<file path="config.mk">
export PLATFORM = ihp-sg13g2
export DESIGN_NAME = rvc_asap_5pl_vga_ctrl
export DESIGN_NICKNAME = d
export VERILOG_FILES = /design/src/rtl/rvc_asap_5pl_vga_ctrl.sv
export SDC_FILE = /design/constraint.sdc
export NUM_CORES = 1
export LEC_CHECK = 0
export ABC_AREA = 1
export ABC_CLOCK_PERIOD_IN_PS = 3500
export CELL_PAD_IN_SITES_DETAIL_PLACEMENT = 1
export CELL_PAD_IN_SITES_GLOBAL_PLACEMENT = 2
export CORE_MARGIN = 20
export CORE_UTILIZATION = 43
export DETAILED_ROUTE_END_ITERATION = 10
export DONT_BUFFER_PORTS = 1
export GPL_ROUTABILITY_DRIVEN = 0
export PLACE_DENSITY_LB_ADDON = 0.1
export SETUP_SLACK_MARGIN = 0.1
export SKIP_LAST_GASP = 1
export SYNTH_ARGS = -nofsm -noshare
export SYNTH_HDL_FRONTEND = slang
export SYNTH_SLANG_ARGS = --single-unit
</file>
<file path="constraint.sdc">
create_clock -name clock -period 3.5 [get_ports clock]
set_clock_uncertainty 0.15 [all_clocks]
set_input_delay 0.175 -clock clock [delete_from_list [all_inputs] [get_ports clock]]
set_output_delay 0.175 -clock clock [all_outputs]
set_load 0.03 [all_outputs]
</file>
<file path="src/rtl/rvc_asap_5pl_vga_ctrl.sv">
// VGA raster controller for the 5-stage core: 640x480@60 timing,
// 1bpp bitmap fetch over memory port B, 4:4:4 colour and sync out.
module rvc_asap_5pl_vga_ctrl #(
    parameter int H_VISIBLE      = 640,
    parameter int H_FP           = 16,
    parameter int H_SYNC         = 96,
    parameter int H_BP           = 48,
    parameter int V_VISIBLE      = 480,
    parameter int V_FP           = 10,
    parameter int V_SYNC         = 2,
    parameter int V_BP           = 33,
    parameter int WORDS_PER_LINE = 20
) (
    input  logic        clock,
    input  logic        rst_n,
    input  logic        cfg_en,
    input  logic [11:0] cfg_fg,
    input  logic [11:0] cfg_bg,
    input  logic [8:0]  cfg_scroll,
    output logic [13:0] address_b,
    input  logic [31:0] q_b,
    output logic [3:0]  vga_r,
    output logic [3:0]  vga_g,
    output logic [3:0]  vga_b,
    output logic        vga_hs,
    output logic        vga_vs,
    output logic        vblank_pulse,
    output logic [15:0] frame_cnt
);

    localparam int H_TOTAL = H_VISIBLE + H_FP + H_SYNC + H_BP;
    localparam int V_TOTAL = V_VISIBLE + V_FP + V_SYNC + V_BP;

    localparam logic [9:0] H_LAST = 10'(H_TOTAL - 1);
    localparam logic [9:0] V_LAST = 10'(V_TOTAL - 1);
    localparam logic [9:0] H_VIS  = 10'(H_VISIBLE);
    localparam logic [9:0] V_VIS  = 10'(V_VISIBLE);
    localparam logic [9:0] HS_BEG = 10'(H_VISIBLE + H_FP);
    localparam logic [9:0] HS_END = 10'(H_VISIBLE + H_FP + H_SYNC - 1);
    localparam logic [9:0] VS_BEG = 10'(V_VISIBLE + V_FP);
    localparam logic [9:0] VS_END = 10'(V_VISIBLE + V_FP + V_SYNC - 1);

    logic [9:0]  h_cnt_q, h_cnt_d;
    logic [9:0]  v_cnt_q, v_cnt_d;
    logic        frame_end;

    logic        en_q;
    logic [11:0] fg_q, bg_q;
    logic [8:0]  scroll_q, scroll_d;
    logic [15:0] frame_cnt_q;

    logic [9:0]  line_sum, line;
    logic [13:0] line_ext, line_mul;
    logic        vis_s0, hs_s0, vs_s0, vb_s0;

    logic        vis1_q, hs1_q, vs1_q, vb1_q;
    logic [4:0]  px1_q;

    logic [11:0] rgb_d, rgb_q;
    logic        hs_q, vs_q, vb_q;

    assign frame_end = (h_cnt_q == H_LAST) && (v_cnt_q == V_LAST);

    // Raster position advance: h every clock, v at end of each line
    always_comb begin
        h_cnt_d = h_cnt_q + 10'd1;
        v_cnt_d = v_cnt_q;
        if (h_cnt_q == H_LAST) begin
            h_cnt_d = 10'd0;
            v_cnt_d = (v_cnt_q == V_LAST) ? 10'd0 : v_cnt_q + 10'd1;
        end
    end

    // Raster position registers
    always_ff @(posedge clock or negedge rst_n) begin
        if (!rst_n) begin
            h_cnt_q <= 10'd0;
            v_cnt_q <= 10'd0;
        end else begin
            h_cnt_q <= h_cnt_d;
            v_cnt_q <= v_cnt_d;
        end
    end

    // Out-of-range scroll values collapse to no scroll
    assign scroll_d = ({1'b0, cfg_scroll} >= V_VIS) ? 9'd0 : cfg_scroll;

    // Config shadows and frame counter update only at the frame wrap
    always_ff @(posedge clock or negedge rst_n) begin
        if (!rst_n) begin
            en_q        <= 1'b0;
            fg_q        <= 12'h000;
            bg_q        <= 12'h000;
            scroll_q    <= 9'd0;
            frame_cnt_q <= 16'd0;
        end else if (frame_end) begin
            en_q        <= cfg_en;
            fg_q        <= cfg_fg;
            bg_q        <= cfg_bg;
            scroll_q    <= scroll_d;
            frame_cnt_q <= frame_cnt_q + 16'd1;
        end
    end

    assign line_sum = v_cnt_q + {1'b0, scroll_q};
    assign line     = (line_sum >= V_VIS) ? line_sum - V_VIS : line_sum;
    assign line_ext = {4'd0, line};

    if (WORDS_PER_LINE == 20) begin : g_shift
        assign line_mul = (line_ext << 4) + (line_ext << 2);
    end else begin : g_mul
        assign line_mul = line_ext * 14'(WORDS_PER_LINE);
    end

    assign vis_s0 = (h_cnt_q < H_VIS) && (v_cnt_q < V_VIS);
    assign hs_s0  = (h_cnt_q >= HS_BEG) && (h_cnt_q <= HS_END);
    assign vs_s0  = (v_cnt_q >= VS_BEG) && (v_cnt_q <= VS_END);
    assign vb_s0  = (h_cnt_q == 10'd0) && (v_cnt_q == V_VIS);

    // Blanking drives address 0 to keep the fetch in range
    assign address_b = vis_s0 ? line_mul + {9'd0, h_cnt_q[9:5]} : 14'd0;

    // Stage 1: delay flags and pixel index to line up with q_b
    always_ff @(posedge clock or negedge rst_n) begin
        if (!rst_n) begin
            vis1_q <= 1'b0;
            hs1_q  <= 1'b0;
            vs1_q  <= 1'b0;
            vb1_q  <= 1'b0;
            px1_q  <= 5'd0;
        end else begin
            vis1_q <= vis_s0;
            hs1_q  <= hs_s0;
            vs1_q  <= vs_s0;
            vb1_q  <= vb_s0;
            px1_q  <= h_cnt_q[4:0];
        end
    end

    // Bit 0 of each fetched word is the leftmost pixel
    always_comb begin
        rgb_d = 12'h000;
        if (vis1_q && en_q) begin
            rgb_d = q_b[px1_q] ? fg_q : bg_q;
        end
    end

    // Stage 2: registered pixel colour, active-low syncs, vblank event
    always_ff @(posedge clock or negedge rst_n) begin
        if (!rst_n) begin
            rgb_q <= 12'h000;
            hs_q  <= 1'b1;
            vs_q  <= 1'b1;
            vb_q  <= 1'b0;
        end else begin
            rgb_q <= rgb_d;
            hs_q  <= ~hs1_q;
            vs_q  <= ~vs1_q;
            vb_q  <= vb1_q;
        end
    end

    assign vga_r        = rgb_q[11:8];
    assign vga_g        = rgb_q[7:4];
    assign vga_b        = rgb_q[3:0];
    assign vga_hs       = hs_q;
    assign vga_vs       = vs_q;
    assign vblank_pulse = vb_q;
    assign frame_cnt    = frame_cnt_q;

endmodule

</file>
Yosys cells after proc, flatten, opt, wreduce, memory -nomap -nowiden

Cells that the tools add are included.

Shift operators: 0
Bitwise logic cells: 2
Magnitude comparators: 9
Multiplexer cells: 9
Reduce and logical (&&, ||, !) cells: 7
Add/sub/neg operators: 7
Divide/modulo/power cells: 0
$mul: 0
Equal/unequal tests: 3

Operator list:

| operator                                              | count |
|---|---|
| 2-to-1 mux 10 bit                                     | 3 |
| 2-to-1 mux 12 bit                                     | 2 |
| adder 10 x 1 -> 10 bit (second input constant)        | 2 |
| equality test 10 bit (second input constant)          | 2 |
| >= comparator 10 x 9 -> 1 bit (second input constant) | 2 |
| adder 16 x 1 -> 16 bit (second input constant)        | 1 |
| adder 14 x 12 -> 14 bit                               | 1 |
| adder 14 x 5 -> 14 bit                                | 1 |
| 2-to-1 mux 14 bit                                     | 1 |
| adder 10 x 9 -> 10 bit                                | 1 |
| equality test 10 x 9 -> 1 bit (second input constant) | 1 |
| >= comparator 10 bit (second input constant)          | 1 |
| <= comparator 10 bit (second input constant)          | 1 |
| <= comparator 10 x 9 -> 1 bit (second input constant) | 1 |
| zero test 10 bit                                      | 1 |
| < comparator 10 bit (second input constant)           | 1 |
| < comparator 10 x 9 -> 1 bit (second input constant)  | 1 |
| subtractor 10 x 9 -> 10 bit (second input constant)   | 1 |
| >= comparator 9 bit (second input constant)           | 1 |
| 2-to-1 mux 9 bit                                      | 1 |
| logical AND 1 bit                                     | 6 |
| < comparator 5 x 6 -> 1 bit (second input constant)   | 1 |
| binary-select mux 1 bit (select 5 bit)                | 1 |
| NOT 1 bit                                             | 2 |
| 2-to-1 mux 1 bit                                      | 1 |

Memories kept: 0
ROM bits: 0
Bits in latches: 0
Word-level logic and storage cells: 53
Flip-flop bits (word level): 94
Input port bits: 68
Bits in writable memories: 0
Output and inout port bits: 45

Longest topological paths before layout

Gate-level depths: netlist of run 1.

Word-level depth: 6
Mapped depth: 30
Mapped depth without buffers: 29

Worst setup path after synthesis of run 1

Ideal clock, no wire load.

Kind: flip-flop to output port
Start point: register v_cnt_q[0]
End point: output address_b[13]
Path buffers: 1
Setup slack: 1.042 ns
Arrival: 2.133 ns
Required time: 3.175 ns
Stages on the path, launching flop included: 25
Cells stage by stage: dfrbpq_1 buf_16 nand2_2 inv_4 a21oi_2 nand2_2 nand3_1 nand2_2 nand2_2 nand2_2 xor2_1 inv_1 nor2_2 nor2b_2 nand2_2 nand2_2 nand2_2 nand2_2 nand2_2 xnor2_1 xnor2_1 nor2_2 and2_1 a21oi_1 a21oi_1

Cells in the longest elaborated chain, start to end: 6
Elaborated cells between the ends (all ways): 9
Those cells by class: add/sub (4); order compare (2); mux (2); reduce/logical (1)

RTL lines:

| element                                                                      | line | text |
|---|---|---|
| start: declaration                                                           | 44   | `logic [9:0] v_cnt_q, v_cnt_d;` |
| start signal: assignment                                                     | 81   | `v_cnt_q <= v_cnt_d;` |
| adder 10 x 9 -> 10 bit                                                       | 105  | `assign line_sum = v_cnt_q + {1'b0, scroll_q};` |
| subtractor 10 x 9 -> 10 bit or >= comparator 10 x 9 -> 1 bit (tied branches) | 106  | `assign line = (line_sum >= V_VIS) ? line_sum - V_VIS : line_sum;` |
| 2-to-1 mux 10 bit                                                            | 106  |  |
| adder 14 x 12 -> 14 bit                                                      | 110  | `assign line_mul = (line_ext << 4) + (line_ext << 2);` |
| adder 14 x 5 -> 14 bit                                                       | 121  | `assign address_b = vis_s0 ? line_mul + {9'd0, h_cnt_q[9:5]} : 14'd0;` |
| 2-to-1 mux 14 bit *                                                          | 121  |  |
| end: declaration                                                             | 20   | `output logic [13:0] address_b,` |

Every way passes the cells marked *; elsewhere a longest branch is shown, timed or not.

Worst setup path in the final report of run 1

Start point: register v_cnt_q[0]
End point: output address_b[11]

Same word-level chain as after synthesis.

==> results of run 1 <==
-- power by group --
| part | switching [mW] | internal (mW) |
|---|---|---|
| clock network | 0.308 | 0.685 |
| logic | 0.0310 | 0.0338 |
| registers | 0.0135 | 1.42 |
-- layout make-up --
type / count / share of cell area (%)
clock buffers: 17 / 6.912
inverters: 76 / 3.933
clock inverters: 2 / 0.1004
multi-input cells: 427 / 38.81
flip-flops and latches: 94 / 42.48
repair buffers: 71 / 7.766
-- worst max-delay path: stages (launching register included) --
cell      delay, ps
dfrbpq_1        250
nand2_2          90
inv_4            40
a21oi_2          70
nand2_2          40
nand3_1          90
nand2_2          60
nand2_2          50
nand2_2          40
xor2_1          150
inv_1            90
nor2_2           90
nor2b_2         150
nand2_2         100
nand2_2          70
nand2_2          80
nand2_2          60
nand2_2          80
xnor2_1         150
xnor2_1         250
nor2_2           70
nand3_1          60
nand3_1          80
nor2_1          250
-- metrics by stage --
| stage | power [mW] | hold WS [ps] | utilization, % | worst slack [ps] | instances |
|---|---|---|---|---|---|
| 4_1_cts | 2.512 | 0.06178 | 50.50 | 406.8 | 671 |
| 6_report | 2.492 | 14.74 | 51.05 | 419.1 | 687 |
| 2_1_floorplan | 1.460 | 33.58 | - | 1042 | 617 |
| 5_1_grt | 2.561 | 27.79 | 51.05 | 151.1 | 687 |
| 3_3_place_gp | 1.465 | 35.32 | 44.16 | 887.4 | 616 |
| 3_5_place_dp | 1.466 | 34.77 | 44.16 | 722.2 | 616 |
-- synthesized netlist by cell type (all sizes together) (3+ instances only) --
master | count | area (µm²)
nand2 | 122 | 1009
dfrbpq | 94 | 4605
inv | 76 | 426.4
o21ai | 54 | 489.9
nor2 | 47 | 362.9
a21oi | 46 | 428.2
nand3 | 30 | 272.2
xnor2 | 25 | 362.9
nor3 | 23 | 230.4
xor2 | 21 | 304.8
buf | 20 | 230.4
mux2 | 13 | 235.9
nor2b | 11 | 117.9
a21o | 9 | 114.3
nand4 | 6 | 65.32
and2 | 5 | 45.36
nand2b | 5 | 45.36
nor4 | 3 | 32.66
-- layout by cell type (no fill, tap or decap), types with 21 or more instances in the layout --
cell,n
a21oi_1,44
buf_1,35
dfrbpq_1,94
dlygate4sd3_1,36
inv_1,75
nand2_1,88
nand2_2,34
nand3_1,30
nor2_1,41
o21ai_1,54
xnor2_1,25
xor2_1,21
-- worst min-delay path by stage --
stage	cells after the start	start	slack, ps	to
finish	3	cfg_scroll[7]	10	scroll_q[0]$_DFFE_PN0P_
global route	3	cfg_scroll[7]	30	scroll_q[0]$_DFFE_PN0P_
CTS	3	cfg_scroll[7]	0.06	scroll_q[0]$_DFFE_PN0P_
detailed placement	0	vs1_q$_DFF_PN0_	30	vga_vs$_DFF_PN1_
global placement	0	vs1_q$_DFF_PN0_	40	vga_vs$_DFF_PN1_
floorplan	0	vb1_q$_DFF_PN0_	30	vblank_pulse$_DFF_PN0_
-- registers in the layout, summed over array words and instances (netlist names), 5 cells and up --
name	cells
rgb_q	12
px1_q	5
fg_q	12
scroll_q	9
frame_cnt	16
bg_q	12
h_cnt_q	10
v_cnt_q	10
-- cells by family (layout without fill, tap and decap cells) --
family,after synthesis,count (layout),share of synthesized area [%]
compound gates,112,112,11.28
flops,94,94,48.63
mux,13,13,2.491
simple gates,256,256,23.61
xor+xnor,46,46,7.051
buf+inv,96,166,6.936
-- routing by layer --
layer / vias to the layer above / track usage [%]
Metal5: - / 0
Metal3: 43 / 10.85
Metal1: 2217 / -
Metal4: 0 / 0
Metal2: 1871 / 18.98
-- what timing repair did --
item                                   in CTS  in global routing
endpoints found under the hold margin      87                  0
hold buffers                               36                  0
setup buffers                               0                  0
==> impl_metrics.ini, run 1 <==
[run_status]
status = complete, but fails checks
violations = max-fanout violations

[detailed_routing]
routed_wl_um = 19380
drtAntennaViolNets = 0
num_vias = 4131
highest_layer = Metal4
drcViolationCount = 0
drt_first_pass_iters = 4
wl_per_cell_um = 28.21
drtIter0Drc = 188
dr_wl_metal4_um = 238
viasPerCell = 6.013
dr_wl_metal3_um = 8220
drt-metal2-wl_um = 10920

[logic_synthesis]
synth_ff_type = dfrbpq_1
synth_nets = 685
synth_cell_types = 32
yosysWarnings = 1
syn-cell-area_um2 = 9469
ys_ff_latch = 94
yosysSeqAreaShare_pct = 48.63
synth_area_per_cell_um2 = 15.35
syn_inst = 617

[cts]
cts_buffers = 17
cts_resized = 0
cts.sinks = 94
clock_latency_ps = 300
ctsRootBufferMaster = buf_8
clk_pin_slew_worst_paths_ps = 30
cts_tree = built
h-tree-depth = 4
clockBufferDepth = 2

[timing]
hold_viol_final = 0
period_share_pct = 88.03
fmax_mhz = 324.6
worst_slew_pin_slew_ps = 453.0
setup-tns-final_ps = 0
fanout_violations = 1
setup_viol = 0
slew_violations = 0
rsz0062_at_grt = no
maxSlewHeadroom_pct = 81.93
fin_crit_ps = 3081

[grt]
grt_pass1_vias = 4327
overflow = 0
grt_usage_pct = 7.226
grt_first_pass_wirelength_um = 29720
grt_start_max_net_pins = 54
antenna_found_initial = 0

[worst_setup_path]
crit_required_ps = 3170
critPathLaunch = v_cnt_q[0]$_DFFE_PN0P_
cp_max_fo = 7
critPathKind = reg2out
cp-endpoint = address_b[11]
r2r-start = h_cnt_q[0]$_DFF_PN0_
cp-start-kind = flop
reg2reg_depth = 19
endpoint_kind = output pin
r2r_end = frame_cnt[15]$_DFFE_PN0P_
crit_arrival_ps = 2760
ff2ff_setup_slack_ps = 860

[worst_hold_path]
min_path_type = in2reg

[place]
portBuffers = 0
postPlaceCellArea_um2 = 9377
place_hpwl_um = 14560

[die]
core_um2 = 21240
die_h_um = 188.4
tapCellCount = 0
initial_core_util_pct = 44.59
num_rows = 38
dieWidth_um = 188.4
dieArea_um2 = 35490
pin_count = 113

[finish]
final_area_um2 = 10840
drive_gt1_share_pct = 10.19
nFillCells = 1402
multi_input_area_um2 = 4208
fin_nets = 755
antenna_cells = 0
areaGrowthSynthToFinish_pct = 14.49
seq_area_um2 = 4605

[pwr]
p_leak_nw = 662.7
ir_drop_mv = 2.182
p_per_area_nw_per_um2 = 229.9

[run]
cap_violations = 0
Note: power is estimated with default switching activity, not from simulation.
==> inputs of run 2 (changes only) <==
Settings changed: RECOVER_POWER set to 50.
==> impl_metrics.ini, run 2 (synthesis gave the netlist of run 1 again) <==
[cts]
cts_setup_buffers = 0
h-tree-depth = 4
cts_buffers = 17
clock_latency_ps = 300
ctsRootBufferMaster = buf_8
cts_tree = built
clk_pin_slew_worst_paths_ps = 30
clockBufferDepth = 2
cts.sinks = 94

[run_status]
violations = max-fanout violations
status = complete, but fails checks

[timing]
worst_slew_pin_slew_ps = 468.8
period_share_pct = 88.39
fmax_mhz = 323.3
setup_viol = 0
rsz0062_at_grt = no
fin_crit_ps = 3094
worst_slack_ps = 406.5
fanout_violations = 1
slew_violations = 0
hold_viol_final = 0
setup-tns-final_ps = 0
maxSlewHeadroom_pct = 81.30

[die]
tapCellCount = 0
num_rows = 38
dieWidth_um = 188.4
dieArea_um2 = 35490
initial_core_util_pct = 44.59
die_h_um = 188.4
core_um2 = 21240
pin_count = 113

[grt]
grt_start_max_net_pins = 54
grt_first_pass_wirelength_um = 29720
metal4_usage_pct = 0
grt_use_metal2_pct = 18.98
metal3_usage_pct = 10.85
overflow = 0
grt_busiest_layer = Metal2
grt_pass1_vias = 4327
grt_usage_pct = 7.226
antenna_found_initial = 0

[worst_hold_path]
min_path_type = in2reg

[worst_setup_path]
critPathKind = reg2out
crit_path_top_delay_cell = nor2_1
cp_max_fo = 7
crit_required_ps = 3170
cp-start-kind = flop
crit_arrival_ps = 2770
slowest_delay_ps = 260
cp_cell_sequence = nand2_2 > inv_4 > a21oi_2 > nand2_2 > nand3_1 > nand2_2 > nand2_2 > nand2_2 > xor2_1 > inv_1 > nor2_2 > nor2b_2 > nand2_2 > nand2_2 > nand2_2 > nand2_2 > nand2_2 > xnor2_1 > xnor2_1 > nor2_2 > nand3_1 > nand3_1 > nor2_1
endpoint_kind = output pin
crit_top_cell = nand2_2

[finish]
nFillCells = 1404
areaGrowthSynthToFinish_pct = 14.29
final_common_cell = dfrbpq_1
multi_input_area_um2 = 4189
final_cell_mix = dfrbpq_1 (94), nand2_1 (90), inv_1 (75)
final_area_um2 = 10820
antenna_cells = 0
fin_nets = 755
drive_gt1_share_pct = 9.607
largest_reg_flops = 16
seq_area_um2 = 4605

[place]
place_ws_ps = 722.2
postPlaceCellArea_um2 = 9377
portBuffers = 0
place_hpwl_um = 14560

[detailed_routing]
drtIter0Drc = 190
drcViolationCount = 0
routed_wl_um = 19370
wl_per_cell_um = 28.19
num_vias = 4107
drtAntennaViolNets = 0
drt_first_pass_iters = 4
viasPerCell = 5.978

[pwr]
ir_drop_mv = 2.185
p_leak_nw = 663.6
p_per_area_nw_per_um2 = 230.2

[run]
cap_violations = 0
-- run 2: what timing repair did --
| action | CTS | global route |
|---|---|---|
| hold buffers | 36 | 0 |
| hold endpoints to repair | 87 | 0 |
| resized for setup | 0 | 0 |
-- run 2: cell type report --
cell class | instances | area share [%]
Sequential cell | 94 | 42.55
Multi-Input combinational cell | 427 | 38.71
Timing Repair Buffer | 71 | 7.779
Clock buffer | 17 | 6.924
Inverter | 76 | 3.940
Clock inverter | 2 | 0.1006
-- run 2: critical path, delay by kind of cell, from the launching register on --
| kind | cells | cell delay [ps] |
|---|---|---|
| xor gates and xnor gates | 3 | 550 |
| DFF | 1 | 250 |
| buffers and inverters | 2 | 130 |
| AOI/OAI and AO/OA | 1 | 70 |
| and+or+nand+nor | 17 | 1470 |
-- run 2: power breakdown --
part / total, mW / switching, mW / internal, mW
Clock: 0.993 / 0.308 / 0.685
Combinational: 0.0648 / 0.0310 / 0.0338
Sequential: 1.43 / 0.0135 / 1.42
-- run 2: worst paths after layout --
path / start / to / slack (ps) / cells past startpoint
worst min register to register: hs1_q$_DFF_PN0_ / vga_hs$_DFF_PN1_ / 40 / 0
max in group asynchronous: rst_n / bg_q[9]$_DFFE_PN0P_ / 1980 / 5
worst min-delay path: cfg_scroll[7] / scroll_q[0]$_DFFE_PN0P_ / 10 / 3
worst max register to register: h_cnt_q[0]$_DFF_PN0_ / frame_cnt[15]$_DFFE_PN0P_ / 640 / 19
worst max-delay path: v_cnt_q[0]$_DFFE_PN0P_ / address_b[11] / 410 / 23
min in group asynchronous: rst_n / rgb_q[5]$_DFF_PN0_ / 460 / 2
-- run 2: per-stage QoR --
step	std cells	power, mW	hold WS, ps	util (%)
global route	687	2.561	27.79	50.97
global placement	616	1.465	35.32	44.16
CTS	671	2.512	0.06178	50.50
detailed placement	616	1.466	34.77	44.16
floorplan	617	1.460	33.58	-
finish	687	2.492	14.68	50.97
-- run 2: routing by layer --
metal / part of all wire [%] / vias to the layer above / routed length (µm)
Metal2: 56 / 1854 / 10940
Metal3: 42 / 38 / 8216
Metal4: 1.1 / 0 / 214
Metal5: 0 / - / 0
Metal1: - / 2215 / -
==> inputs of run 3 (changes only) <==
Settings changed: SETUP_SLACK_MARGIN 0.1 to 0.5.
==> impl_metrics.ini, run 3 (synthesis gave the netlist of run 1 again) <==
[timing]
fanout_violations = 1
worst_slew_pin_slew_ps = 470.6
setup_viol = 0
slew_violations = 0
setup-tns-final_ps = 0
hold_viol_final = 0
rsz0062_at_grt = yes
maxSlewHeadroom_pct = 81.23
period_share_pct = 84.68
fin_crit_ps = 2964
fmax_mhz = 337.4

[worst_setup_path]
crit_arrival_ps = 2640
slowest_delay_ps = 220
cp_max_fo = 4
critPathKind = reg2out
crit_required_ps = 3170
endpoint_kind = output pin
crit_path_top_delay_cell = dfrbpq_1
crit_top_cell = nand2_2
cp-start-kind = flop

[cts]
clk_pin_slew_worst_paths_ps = 30
cts.sinks = 94
cts_tree = built
ctsRootBufferMaster = buf_8
clockBufferDepth = 2
cts_buffers = 17
h-tree-depth = 4
clock_latency_ps = 300

[grt]
grt_pass1_vias = 4333
antenna_found_initial = 0
overflow = 0
grt_start_max_net_pins = 54
grt_first_pass_wirelength_um = 29800
grt_usage_pct = 7.248

[detailed_routing]
wl_per_cell_um = 27.82
routed_wl_um = 19890
num_vias = 4224
drcViolationCount = 0
drtIter0Drc = 200
drtAntennaViolNets = 0
viasPerCell = 5.908
drt_first_pass_iters = 4

[run]
cap_violations = 0

[place]
portBuffers = 0
place_hpwl_um = 14560

[pwr]
p_per_area_nw_per_um2 = 224.8
ir_drop_mv = 2.201
power_mw = 2.492
p_leak_nw = 643.3

[die]
dieWidth_um = 188.4
dieArea_um2 = 35490
pin_count = 113
initial_core_util_pct = 44.59
core_um2 = 21240
num_rows = 38
tapCellCount = 0
die_h_um = 188.4

[worst_hold_path]
min_path_type = in2reg

[finish]
fin_nets = 783
drive_gt1_share_pct = 11.89
final_cell_mix = dfrbpq_1 (88), nand2_1 (83), inv_1 (75)
final_common_cell = dfrbpq_1
largest_reg_flops = 16
antenna_cells = 0
areaGrowthSynthToFinish_pct = 17.11

[run_status]
violations = max-fanout violations
status = complete, but fails checks
## run 3: final timing paths
kind | from | cells past startpoint | slack (ps) | end
hold reg to reg | hs1_q$_DFF_PN0_ | 0 | 40 | vga_hs$_DFF_PN1_
setup reg to reg | h_cnt_q[0]$_DFF_PN0_ | 19 | 650 | frame_cnt[15]$_DFFE_PN0P_
min in group asynchronous | rst_n | 2 | 460 | rgb_q[5]$_DFF_PN0_
hold / removal | cfg_scroll[7] | 3 | 7 | scroll_q[3]$_DFFE_PN0P_
setup / recovery | v_cnt_q[1]$_DFFE_PN0P_ | 26 | 540 | address_b[12]
max in group asynchronous | rst_n | 5 | 1990 | bg_q[9]$_DFFE_PN0P_
## run 3: timing repair
item | CTS | global route
hold buffers | 36 | 0
endpoints found under the hold margin | 87 | 0
gates cloned | 0 | 0
endpoints found under the setup margin | 4 | 7
gates resized for setup | 5 | 15
setup buffers | 2 | 26
pin swaps | 2 | 18
## run 3: per-layer routing
layer / wire length, µm / up-vias / share of wire, % / GRT usage, %
Metal1: - / 2272 / - / -
Metal2: 11300 / 1895 / 57 / 19.10
Metal3: 8299 / 57 / 42 / 10.84
Metal4: 291 / 0 / 1.5 / 0
Metal5: 0 / - / 0 / 0
## run 3: through the flow
step	instance area, µm²	util [%]	hold slack, ps	cells	setup WS, ps
floorplan	9469	-	33.58	617	1042
global placement	9377	44.16	35.32	616	887.4
global route	11090	52.22	30.01	715	323.9
CTS	10750	50.64	0.06192	673	494.8
detailed placement	9377	44.16	34.77	616	722.2
finish	11090	52.22	7.272	715	536.1
## run 3: power by group
| part | total [mW] | internal [mW] | switching, mW |
|---|---|---|---|
| combinational | 0.0646 | 0.0338 | 0.0308 |
| sequential | 1.43 | 1.42 | 0.0134 |
| clock | 0.994 | 0.685 | 0.309 |
## run 3: worst max-delay path: cells and delay by family, from the launching register on
family	cells	cell delay, ps
and+or+nand+nor	20	1440
xor gates and xnor gates	3	470
DFF	1	220
buffers and inverters	2	130
AOI/OAI and AO/OA	1	40
## run 3: final cells by class
cell class,instances,area (µm²)
clock buffers,17,749.3
clock inverters,2,10.89
fillers,1410,10150
inverters,76,426.4
multi-input cells,427,4242
flip-flops and latches,94,4616
repair buffers,99,1045
